--- src/rtl/cfg_pkg.sv ---
// cfg_pkg: shared constants, state encoding and command packing for the configuration byte stream
package cfg_pkg;
    localparam logic [1:0] CFG_X  = 2'd0;
    localparam logic [1:0] CFG_Y  = 2'd1;
    localparam logic [1:0] CFG_AB = 2'd2;
    localparam logic [1:0] CFG_CX = 2'd3;
    localparam logic [7:0] CMD_MASK  = 8'h7F;
    localparam logic [7:0] IDLE_BYTE = 8'h00;
    typedef enum logic [2:0] {ST_IDLE, ST_CMD, ST_DATA, ST_CLR_CMD, ST_CLR_DATA} state_t;
    function automatic logic [7:0] pack_cmd(input logic [1:0] layer, input logic [2:0] bits, input logic [1:0] cfg);
        return {1'b1, layer, bits, cfg};
    endfunction
endpackage

--- src/rtl/cfg_stream_tx_if.sv ---
// cfg_stream_tx_if: valid/ready entry interface feeding the configuration transmitter
interface cfg_stream_tx_if;
    logic       in_valid;
    logic       in_ready;
    logic       in_is_mask;
    logic [1:0] in_layer;
    logic [2:0] in_bits;
    logic [1:0] in_cfg;
    logic [7:0] in_data;
    modport master(output in_valid, in_is_mask, in_layer, in_bits, in_cfg, in_data, input in_ready);
    modport slave(input in_valid, in_is_mask, in_layer, in_bits, in_cfg, in_data, output in_ready);
endinterface

--- src/rtl/cfg_clear_ctr.sv ---
// cfg_clear_ctr: 7-bit clear-sequence entry counter split into layer/bits/cfg fields
module cfg_clear_ctr (
    input  logic       clk,
    input  logic       clr,
    input  logic       en,
    output logic [1:0] layer,
    output logic [2:0] bits,
    output logic [1:0] cfg,
    output logic       tc
);
    logic [6:0] cnt;
    always_ff @(posedge clk) cnt <= clr ? 7'd0 : cnt + 7'(en);
    assign {layer, bits, cfg} = cnt;
    assign tc = &cnt;
endmodule

--- src/rtl/cfg_stream_tx.sv ---
// cfg_stream_tx: serialises configuration entries and the self-timed clear sequence onto cfg_out
module cfg_stream_tx
    import cfg_pkg::*;
#(
    parameter logic [7:0] CLR_DATA = 8'h00,
    parameter logic [7:0] CLR_MASK = 8'h00
) (
    input  logic             clk,
    input  logic             rst_n,
    input  logic             clear_start,
    cfg_stream_tx_if.slave   up,
    output logic             busy,
    output logic             done,
    output logic [7:0]       cfg_out
);
    state_t     state, nxt;
    logic [7:0] cmd_q, data_q, cmd_d, data_d, byte_d;
    logic       mask_ph, mask_d, fin, fin_d, done_d;
    logic       take, ctr_en, ctr_clr, tc;
    logic [1:0] c_layer, c_cfg;
    logic [2:0] c_bits;

    cfg_clear_ctr u_ctr (
        .clk  (clk),
        .clr  (!rst_n || ctr_clr),
        .en   (ctr_en),
        .layer(c_layer),
        .bits (c_bits),
        .cfg  (c_cfg),
        .tc   (tc)
    );

    assign up.in_ready = rst_n && (state == ST_IDLE || state == ST_DATA) && !clear_start;
    assign take = up.in_valid && up.in_ready;
    assign busy = state != ST_IDLE;

    // mask_ph: entry 127 has been commanded, next command is the mask; fin: mask data is on the bus
    always_comb begin
        nxt     = state;
        cmd_d   = cmd_q;
        data_d  = data_q;
        mask_d  = mask_ph;
        fin_d   = fin;
        ctr_en  = 1'b0;
        ctr_clr = 1'b0;
        unique case (state)
            ST_IDLE:     nxt = clear_start ? ST_CLR_CMD : take ? ST_CMD : ST_IDLE;
            ST_CMD:      nxt = ST_DATA;
            ST_DATA:     nxt = take ? ST_CMD : ST_IDLE;
            ST_CLR_CMD: begin
                nxt    = ST_CLR_DATA;
                ctr_en = !mask_ph;
                mask_d = mask_ph || tc;
                fin_d  = mask_ph;
            end
            ST_CLR_DATA: begin
                nxt     = fin ? ST_IDLE : ST_CLR_CMD;
                ctr_clr = fin;
                mask_d  = mask_ph && !fin;
                fin_d   = 1'b0;
            end
            default:     nxt = ST_IDLE;
        endcase
        if (take && !clear_start) begin
            cmd_d  = up.in_is_mask ? CMD_MASK : pack_cmd(up.in_layer, up.in_bits, up.in_cfg);
            data_d = up.in_data;
        end
        byte_d = nxt == ST_CMD      ? cmd_d :
                 nxt == ST_DATA     ? data_q :
                 nxt == ST_CLR_CMD  ? (mask_ph ? CMD_MASK : pack_cmd(c_layer, c_bits, c_cfg)) :
                 nxt == ST_CLR_DATA ? (mask_ph ? CLR_MASK : CLR_DATA) : IDLE_BYTE;
        done_d = state == ST_CLR_DATA && fin;
    end

    always_ff @(posedge clk) begin
        if (!rst_n) begin
            state   <= ST_IDLE;
            cfg_out <= IDLE_BYTE;
            done    <= 1'b0;
            mask_ph <= 1'b0;
            fin     <= 1'b0;
            cmd_q   <= 8'h00;
            data_q  <= 8'h00;
        end else begin
            state   <= nxt;
            cfg_out <= byte_d;
            done    <= done_d;
            mask_ph <= mask_d;
            fin     <= fin_d;
            cmd_q   <= cmd_d;
            data_q  <= data_d;
        end
    end
endmodule
--- src/flat_wrapper.sv ---
// flat-port wrapper written by rule: the top's interface ports become plain ports
module cfg_stream_tx_flat import cfg_pkg::*;
#(
    parameter logic [7:0] CLR_DATA = 8'h00,
    parameter logic [7:0] CLR_MASK = 8'h00
)
  (clk, rst_n, clear_start, busy, done, cfg_out, up_in_valid, up_in_is_mask, up_in_layer, up_in_bits, up_in_cfg, up_in_data, up_in_ready);
  cfg_stream_tx_if up_i ();
  input  logic clk;
  input  logic rst_n;
  input  logic clear_start;
  output logic busy;
  output logic done;
  output logic [7:0] cfg_out;
  input wire logic [$bits(up_i.in_valid)-1:0] up_in_valid;
  input wire logic [$bits(up_i.in_is_mask)-1:0] up_in_is_mask;
  input wire logic [$bits(up_i.in_layer)-1:0] up_in_layer;
  input wire logic [$bits(up_i.in_bits)-1:0] up_in_bits;
  input wire logic [$bits(up_i.in_cfg)-1:0] up_in_cfg;
  input wire logic [$bits(up_i.in_data)-1:0] up_in_data;
  output wire logic [$bits(up_i.in_ready)-1:0] up_in_ready;
  assign up_i.in_valid = up_in_valid;
  assign up_i.in_is_mask = up_in_is_mask;
  assign up_i.in_layer = up_in_layer;
  assign up_i.in_bits = up_in_bits;
  assign up_i.in_cfg = up_in_cfg;
  assign up_i.in_data = up_in_data;
  assign up_in_ready = up_i.in_ready;
  cfg_stream_tx #(.CLR_DATA(CLR_DATA), .CLR_MASK(CLR_MASK)) u_core (.clk(clk), .rst_n(rst_n), .clear_start(clear_start), .up(up_i), .busy(busy), .done(done), .cfg_out(cfg_out));
endmodule
--- config.mk ---
export PLATFORM = asap7
export DESIGN_NAME = cfg_stream_tx_flat
export DESIGN_NICKNAME = d
export VERILOG_FILES = /design/src/rtl/cfg_pkg.sv /design/src/rtl/cfg_stream_tx_if.sv /design/src/rtl/cfg_clear_ctr.sv /design/src/rtl/cfg_stream_tx.sv /design/src/flat_wrapper.sv
export SDC_FILE = /design/constraint.sdc
export NUM_CORES = 1
export LEC_CHECK = 0
export ABC_AREA = 0
export BUFFER_PORTS_ARGS = -buffer_cell BUFx2_ASAP7_75t_R
export CAP_MARGIN = 20
export CORE_MARGIN = 3
export CORE_UTILIZATION = 40
export CORNER = BC
export DETAILED_ROUTE_END_ITERATION = 16
export PLACE_DENSITY_LB_ADDON = 0.12
export SYNTH_ARGS = -nofsm -noshare
export SYNTH_HDL_FRONTEND = slang
export SYNTH_SLANG_ARGS = --single-unit
export TNS_END_PERCENT = 1
--- constraint.sdc ---
# times in ps, capacitances in fF
create_clock -name clk -period 250 [get_ports clk]
set_input_delay 50 -clock clk [delete_from_list [all_inputs] [get_ports clk]]
set_output_delay 50 -clock clk [all_outputs]
set_load 1 [all_outputs]
==> results.py, run 1 <==
metrics = {
    "routing": {
        "antenna_left": 0,
        "remaining_drc_errors": 0,
        "wl_um": 445,
        "viasPerCell": 6.16,
        "dr.pass1.iters": 4,
        "vias": 1484,
        "post_drt_wl_per_cell_um": 1.85,
        "drtIter0Drc": 45,
    },
    "setup_path": {
        "reg2reg_to": "u_core.cfg_out[2]",
        "reg2reg_from": "u_core.state[2]",
        "cp_data_required_time_ps": 200,
        "reg2reg_depth": 3,
        "endpoint_kind": "output pin",
        "worstPathMaxFanout": 9,
        "arrival_ps": 161,
        "r2r_setup_slack_ps": 79,
        "startpoint_type": "flip-flop",
        "critPathKind": "reg2out",
    },
    "finish": {
        "area.growth.synth_to_final_pct": 17.5,
        "antenna_cells": 0,
        "n_fill_cell": 278,
        "drive_gt1_frac": 0.366,
        "multi_input_area_um2": 9.45,
        "final_nets": 211,
        "design_area_um2": 23.4,
        "register_area_um2": 8.46,
        "utilization": 0.495,
        "final_cell_count_no_fill": 241,
    },
    "pwr": {
        "p_per_area_nw_per_um2": 14700,
        "combinationalPowerShare": 0.159,
        "p_switching_mw": 0.0909,
        "switching_share": 0.264,
        "p_leak_nw": 14.5,
        "clkPwrFrac": 0.288,
        "internal-power_mw": 0.253,
        "p_seq_frac": 0.554,
        "ir_drop_uv": 2660,
        "finalPower_mw": 0.344,
    },
    "timing": {
        "fin_setup_tns_ps": 0,
        "fmax_mhz": 4740,
        "worstMarginPinSlew_ps": 72.5,
        "layout_min_cycle_time_ps": 211,
        "fin_skew_ps": 2.30,
        "finalWorstSetupSlack_ps": 38.9,
        "setup_viol": 0,
        "hold_viol_final": 0,
        "hold_ws_ps": 24.8,
        "maxSlewViolCount": 0,
        "relSlewSlack": 0.774,
        "min_period_over_period": 0.845,
        "rsz0062_at_grt": "false",
    },
    "clock_tree": {
        "path_clk_slew_ps": 20,
        "cts_root_buf": "BUFx2",
        "cts_resized": 0,
        "post-cts-setup-buffer-count": 0,
        "insertion_delay_ps": 36,
        "cts.sinks": 29,
        "htreeDepth": 2,
        "ctsHoldBuffers": 0,
        "ctsLongestPathBuffers": 2,
        "cts_tree": "built",
        "numCtsBuffers": 5,
    },
    "min_path": {
        "holdPathStages": 2,
        "min-delay-start": "up_in_data[5]",
        "hold_end": "u_core.data_q[5]",
        "worstHoldPathType": "in2reg",
    },
    "synthesis": {
        "synth_top_flop_cell": "DFFHQNx1",
        "yosysWarnings": 1,
        "yosysMostFrequentCell": "DFFHQNx1",
        "ys_ff_latch": 29,
        "synth_fp_nets": 182,
        "postSynthAreaPerCell_um2": 0.123,
        "yosys-top-cells-area": "DFFHQNx1 42%, AND3x1 7.5%, INVx1 6.1%, AO21x1 4.8%, OA21x2 4.6%",
        "yosys.area.top_type": "DFFHQNx1",
        "synth_top_area_share": 0.424,
        "syn_area_um2": 19.9,
        "synth_cell_types": 29,
        "synth_commonest_cells": "29 x DFFHQNx1, 28 x INVx1, 17 x AND3x1",
        "postSynthCellCount": 162,
        "synthArstFlopShare": 0,
        "seq_area_frac_synth": 0.424,
    },
    "grt": {
        "grt.overflow.total": 0,
        "grt_pass1_vias": 1422,
        "track_usage": 0.0320,
        "grt_max_degree": 27,
        "grt_first_pass_wirelength_um": 687,
    },
    "floorplan": {
        "die_y_um": 13.1,
        "die-area_um2": 171,
        "start_util": 0.421,
        "fp-row-count": 25,
        "fp.dieW_um": 13.1,
        "pin_count": 31,
        "coreArea_um2": 47.4,
    },
    "placement": {
        "portBuffers": 30,
        "post-place-ws_ps": 51.8,
        "gp_congestion": 0.513,
        "dp_hpwl_um": 361,
        "place_area_um2": 22.9,
        "post-place-cells": 234,
    },
    "outcome": {
        "outcome": "finished, final reports clean",
    },
    "flow_run": {
        "maxCapViolations": 0,
    },
}
==> critical path, cell delays in order, from the launching register on <==
cell	delay (ps)
DFFHQNx1	64
AND4x1	40
BUFx2	19
==> worst max-delay path by stage <==
stage,startpoint,end,slack (ps)
floorplan,u_core.u_ctr.cnt[0],u_core.u_ctr.cnt[4],89
global placement,rst_n,u_core.cfg_out[4],53
detailed placement,rst_n,u_core.cfg_out[2],52
CTS,u_core.state[2],up_in_ready,38
global route,u_core.state[2],up_in_ready,33
finish,u_core.state[2],up_in_ready,39
==> cells by family (layout without fill, tap and decap cells) <==
kind of cell	after synthesis	count (layout)	share of synthesized area
AO/OA/AOI/OAI	38	38	0.202
buffers and inverters	38	67	0.102
XOR/XNOR	1	1	0.00804
flip-flops	29	29	0.424
AND/OR/NAND/NOR	56	56	0.264
==> state kept, by name (all words and copies together) (netlist names) <==
register,count
u_core.cfg_out,8
u_core.data_q,8
u_core.done,1
u_core.fin,1
u_core.mask_ph,1
u_core.state,3
u_core.u_ctr.cnt,7
==> power groups by stage <==
stage                     clock network, mW  registers (mW)  logic, mW
after floorplan                           0           0.196     0.0413
after global placement                    0           0.197     0.0544
after detailed placement                  0           0.197     0.0547
after CTS                             0.100           0.190     0.0549
after global routing                  0.106           0.191     0.0578
final                                0.0990           0.190     0.0545
==> area by class of cell <==
type,instances,share of cell area
Multi-Input combinational cell,95,0.403
Sequential cell,29,0.361
Timing Repair Buffer,30,0.0933
Tap cell,50,0.0622
Inverter,30,0.0572
Clock buffer,7,0.0236
==> layer usage <==
metal,vias to the layer above,global-route usage,routed length [um]
M2,767,0.0658,171
M1,609,-,-
M7,-,0,0
M6,0,0,0
M4,23,0.0178,44
M5,0,0.0198,43
M3,85,0.0546,186
==> placed cells by master (no fill, tap or decap), drive strengths merged <==
master,n
OR5,1
OR3,6
AO32,7
OA21,9
OR2,7
OAI21,1
AOI211,1
AO21,12
AND2,4
XOR2,1
AND5,1
AOI21,2
DFFHQN,29
INV,30
NOR2,2
AND4,5
AND3,17
OA211,6
OR4,3
NOR3,1
NAND2,9
BUF,37
Note: power is estimated with default switching activity, not from simulation.
==> run 2, diff against run 1 <==
==> constraint.sdc (replaced) <==
# times in ps, capacitances in fF
create_clock -name clk -period 180 [get_ports clk]
set_input_delay 36 -clock clk [delete_from_list [all_inputs] [get_ports clk]]
set_output_delay 36 -clock clk [all_outputs]
set_load 1 [all_outputs]
==> results.py, run 2 (synthesis gave the netlist of run 1 again) <==
metrics = {
    "routing": {
        "viasPerCell": 5.99,
        "post_drt_wl_per_cell_um": 1.75,
        "drtIter0Drc": 36,
        "wl_um": 444,
        "vias": 1515,
        "antenna_left": 0,
        "remaining_drc_errors": 0,
        "dr.pass1.iters": 4,
    },
    "clock_tree": {
        "htreeDepth": 2,
        "path_clk_slew_ps": 21,
        "cts_root_buf": "BUFx2",
        "cts_tree": "built",
        "numCtsBuffers": 5,
        "ctsLongestPathBuffers": 2,
        "cts.sinks": 29,
        "ctsHoldBuffers": 0,
        "insertion_delay_ps": 36,
    },
    "timing": {
        "fin_setup_tns_ps": 0,
        "hold_viol_final": 0,
        "finalWorstSetupSlack_ps": 7.49,
        "rsz0062_at_grt": "false",
        "worstMarginPinSlew_ps": 51.8,
        "min_period_over_period": 0.958,
        "fmax_mhz": 5800,
        "maxSlewViolCount": 0,
        "setup_viol": 0,
        "layout_min_cycle_time_ps": 173,
        "fin_skew_ps": 2.89,
        "relSlewSlack": 0.838,
    },
    "setup_path": {
        "cp_data_required_time_ps": 144,
        "startpoint_type": "flip-flop",
        "critPathKind": "reg2out",
        "crit_path_max_incr_delay_ps": 48,
        "critical_path.top_delay_family": "flip-flops",
        "arrival_ps": 137,
        "endpoint_kind": "output pin",
        "worstPathMaxFanout": 4,
        "path_cells": "BUFx3 -> AND3x1 -> INVx1 -> BUFx2",
        "worst-path-buf-inv": 3,
        "slowest_stage": "DFFHQNx2",
    },
    "placement": {
        "post-place-ws_ps": 14.6,
        "dp_hpwl_um": 365,
        "gp_congestion": 0.520,
        "portBuffers": 30,
        "post-place-cells": 241,
    },
    "floorplan": {
        "die_y_um": 13.1,
        "die-area_um2": 171,
        "fp.dieW_um": 13.1,
        "fp-row-count": 25,
        "coreArea_um2": 47.4,
        "start_util": 0.421,
        "pin_count": 31,
    },
    "min_path": {
        "worstHoldPathType": "in2reg",
    },
    "finish": {
        "multi_input_area_um2": 9.46,
        "top_regs": "u_core.cfg_out x8, u_core.data_q x8, u_core.u_ctr.cnt x7",
        "final_nets": 222,
        "layout_commonest_cell": "BUFx2",
        "final_cell_count_no_fill": 253,
        "drive_gt1_frac": 0.414,
        "register_area_um2": 8.47,
        "antenna_cells": 0,
        "area.growth.synth_to_final_pct": 24.3,
        "n_fill_cell": 268,
        "layout_common_cells": "36 x BUFx2, 28 x INVx1, 28 x DFFHQNx1",
        "utilization": 0.523,
    },
    "flow_run": {
        "maxCapViolations": 0,
    },
    "grt": {
        "grt_max_degree": 14,
        "grt.overflow.total": 0,
        "track_usage": 0.0323,
        "grt_first_pass_wirelength_um": 691,
        "grt_pass1_vias": 1487,
    },
    "pwr": {
        "ir_drop_uv": 3730,
        "finalPower_mw": 0.548,
        "p_leak_nw": 16.3,
        "p_per_area_nw_per_um2": 22100,
    },
    "outcome": {
        "outcome": "finished, final reports clean",
    },
}
==> run 2: cell types whose count changed in the layout (fill, tap and decap cells not counted) <==
cell / change
AND4x1: -1
AND4x2: +1
BUFx12: +2
BUFx3: +11
BUFx4f: -1
DFFHQNx1: -1
DFFHQNx2: +1
==> run 2: worst paths after layout <==
kind	slack, ps	cells past startpoint	end	start
max reg2reg	13	5	u_core.u_ctr.cnt[6]	u_core.state[0]
max	7	4	busy	u_core.state[2]
min reg2reg	46	2	u_core.u_ctr.cnt[6]	u_core.u_ctr.cnt[6]
min	11	2	u_core.data_q[0]	up_in_data[0]
==> run 2: layout make-up <==
class                      instances  area share
clock buffer                       8      0.0365
sequential                        29       0.342
inverter                          30      0.0541
tap                               50      0.0588
multi-input combinational         95       0.382
timing repair buffer              41       0.127
==> run 2: metal layers <==
layer | routed length (um) | global-route usage | up-vias
M7 | 0 | 0 | -
M6 | 0 | 0 | 0
M5 | 38 | 0.0195 | 0
M4 | 41 | 0.0182 | 25
M3 | 188 | 0.0555 | 75
M2 | 176 | 0.0661 | 783
M1 | - | - | 632
==> run 2: worst register-to-register path, stage delays in order, from the launching register on <==
cell and delay [ps]:
DFFHQNx1 43, BUFx3 19, OR2x2 25, OR3x2 32, OR4x1 30, AOI21x1 10
==> run 2: through the flow <==
stage | hold WS (ps) | instance area, um^2
2_1_floorplan | 38.5 | 19.9
3_3_place_gp | 45.3 | 23.5
3_5_place_dp | 45.5 | 23.5
4_1_cts | 9.68 | 24.7
5_1_grt | 7.74 | 24.8
6_report | 10.7 | 24.8
==> run 2: where the power goes <==
| part | internal, mW | total (mW) | switching (mW) |
|---|---|---|---|
| Sequential | 0.257 | 0.262 | 0.00538 |
| Clock | 0.119 | 0.203 | 0.0844 |
| Combinational | 0.0410 | 0.0829 | 0.0419 |
==> run 2: repair_timing <==
item,in CTS,in global routing
resized for setup,1,1
setup endpoints to repair,2,1
setup buffers,3,1
==> run 3, diff against run 2 <==
--- a/config.mk
+++ b/config.mk
@@ -9,7 +9,7 @@
 export BUFFER_PORTS_ARGS = -buffer_cell BUFx2_ASAP7_75t_R
 export CAP_MARGIN = 20
 export CORE_MARGIN = 3
-export CORE_UTILIZATION = 40
+export CORE_UTILIZATION = 27
 export CORNER = BC
 export DETAILED_ROUTE_END_ITERATION = 16
 export PLACE_DENSITY_LB_ADDON = 0.12
==> results.py, run 3 (synthesis gave the netlist of run 1 again) <==
metrics = {
    "min_path": {
        "min-delay-start": "up_in_data[1]",
        "worstHoldPathType": "in2reg",
    },
    "finish": {
        "antenna_cells": 0,
        "layout_commonest_cell": "BUFx2",
        "final_nets": 223,
        "top_regs": "u_core.cfg_out x8, u_core.data_q x8, u_core.u_ctr.cnt x7",
        "design_area_um2": 25.2,
        "area.growth.synth_to_final_pct": 26.2,
        "utilization": 0.364,
        "layout_common_cells": "34 x BUFx2, 28 x INVx1, 28 x DFFHQNx1",
        "drive_gt1_frac": 0.417,
    },
    "routing": {
        "antenna_left": 0,
        "dr_wl_m4_um": 53,
        "drtIter0Drc": 61,
        "viasPerCell": 5.78,
        "vias": 1526,
        "wl_m2_um": 212,
        "post_drt_wl_per_cell_um": 1.83,
        "wl_um": 484,
        "remaining_drc_errors": 0,
        "wl_m3_um": 185,
        "dr.pass1.iters": 4,
    },
    "floorplan": {
        "die-area_um2": 213,
        "fp.dieW_um": 14.6,
        "start_util": 0.289,
        "pin_count": 31,
        "die_y_um": 14.6,
        "coreArea_um2": 69.1,
        "fp-row-count": 30,
    },
    "timing": {
        "maxSlewViolCount": 0,
        "hold_viol_final": 0,
        "fin_skew_ps": 3.49,
        "rsz0062_at_grt": "true",
        "min_period_over_period": 0.964,
        "relSlewSlack": 0.806,
        "finalWorstSetupSlack_ps": 6.43,
        "setup_viol": 0,
        "worstMarginPinSlew_ps": 62.2,
        "layout_min_cycle_time_ps": 174,
        "fmax_mhz": 5760,
    },
    "clock_tree": {
        "cts.sinks": 29,
        "insertion_delay_ps": 38,
        "path_clk_slew_ps": 22,
        "cts_tree": "built",
        "numCtsBuffers": 5,
        "htreeDepth": 2,
        "ctsHoldBuffers": 0,
        "ctsLongestPathBuffers": 2,
        "cts_root_buf": "BUFx2",
    },
    "setup_path": {
        "reg2reg_to": "u_core.data_q[3]",
        "arrival_ps": 138,
        "startpoint_type": "flip-flop",
        "cp_data_required_time_ps": 144,
        "endpoint_kind": "output pin",
        "startpoint": "u_core.state[2]",
        "worstPathMaxFanout": 6,
        "reg2reg_depth": 6,
        "setup.worst_path.end": "up_in_ready",
        "critPathKind": "reg2out",
        "r2r_setup_slack_ps": 12,
        "reg2reg_from": "u_core.state[2]",
    },
    "placement": {
        "dp_hpwl_um": 391,
        "portBuffers": 30,
        "post-place-ws_ps": 14.5,
        "gp_congestion": 0.508,
        "place_area_um2": 23.9,
    },
    "pwr": {
        "ir_drop_uv": 4510,
        "p_leak_nw": 16.5,
        "combinationalPowerShare": 0.159,
        "switching_share": 0.253,
        "p_switching_mw": 0.136,
        "p_per_area_nw_per_um2": 21300,
        "p_seq_frac": 0.489,
        "internal-power_mw": 0.400,
        "clkPwrFrac": 0.351,
    },
    "flow_run": {
        "maxCapViolations": 0,
    },
    "grt": {
        "grt_pass1_vias": 1418,
        "grt_max_degree": 14,
        "grt.overflow.total": 0,
        "grt_first_pass_wirelength_um": 737,
        "track_usage": 0.0279,
    },
    "outcome": {
        "outcome": "finished, final reports clean",
    },
}
run 3: cell types whose count changed in the layout (fill, tap and decap cells not counted):
cell / change
BUFx12: -1
BUFx2: -2
BUFx6f: +1
BUFx4f: +2
BUFx3: +1
run 3: layer usage:
layer | part of all wire | up-vias | GRT usage
M6 | 0 | 0 | 0
M5 | 0.068 | 0 | 0.0147
M3 | 0.38 | 98 | 0.0428
M7 | 0 | - | 0
M1 | - | 634 | -
M2 | 0.44 | 772 | 0.0633
M4 | 0.11 | 22 | 0.0174
run 3: timing repair:
| item | 4_1_cts | 5_1_grt |
|---|---|---|
| endpoints found under the setup margin | 2 | 2 |
| setup buffers | 3 | 1 |
| resized for setup | 1 | 2 |
run 3: cell type report:
class | instances | area (um^2)
sequential | 29 | 8.47
multi-input combinational | 95 | 9.46
tap | 60 | 1.75
fill | 358 | 43.9
timing repair buffer | 42 | 3.31
inverter | 30 | 1.34
clock buffer | 8 | 0.831
run 3: power by group through the flow:
stage / logic [mW] / registers [mW] / clock network, mW
finish: 0.0852 / 0.262 / 0.188
detailed placement: 0.0806 / 0.273 / 0
floorplan: 0.0574 / 0.272 / 0
global route: 0.0905 / 0.263 / 0.201
global placement: 0.0803 / 0.273 / 0
CTS: 0.0847 / 0.262 / 0.192
run 3: worst max-delay path, stage by stage (launching register included):
cell and delay, ps:
DFFHQNx2 48, AND4x2 33, BUFx2 17
run 3: worst min path at each step:
stage / to / slack [ps] / cells past startpoint
6_report: u_core.data_q[1] / 10 / 2
5_1_grt: u_core.data_q[5] / 7 / 2
4_1_cts: u_core.data_q[1] / 9 / 2
3_5_place_dp: u_core.u_ctr.cnt[6] / 46 / 2
3_3_place_gp: u_core.u_ctr.cnt[6] / 46 / 2
2_1_floorplan: u_core.state[2] / 38 / 1
run 3: stage by stage:
step / total power [mW] / hold WS [ps] / cells / TNS [ps]
finish: 0.536 / 9.79 / 264 / 0
CTS: 0.539 / 9.12 / 263 / 0
global placement: 0.353 / 45.6 / 252 / 0
global route: 0.554 / 6.55 / 264 / -0.643
detailed placement: 0.354 / 46.1 / 252 / 0
floorplan: 0.330 / 38.5 / 162 / 0
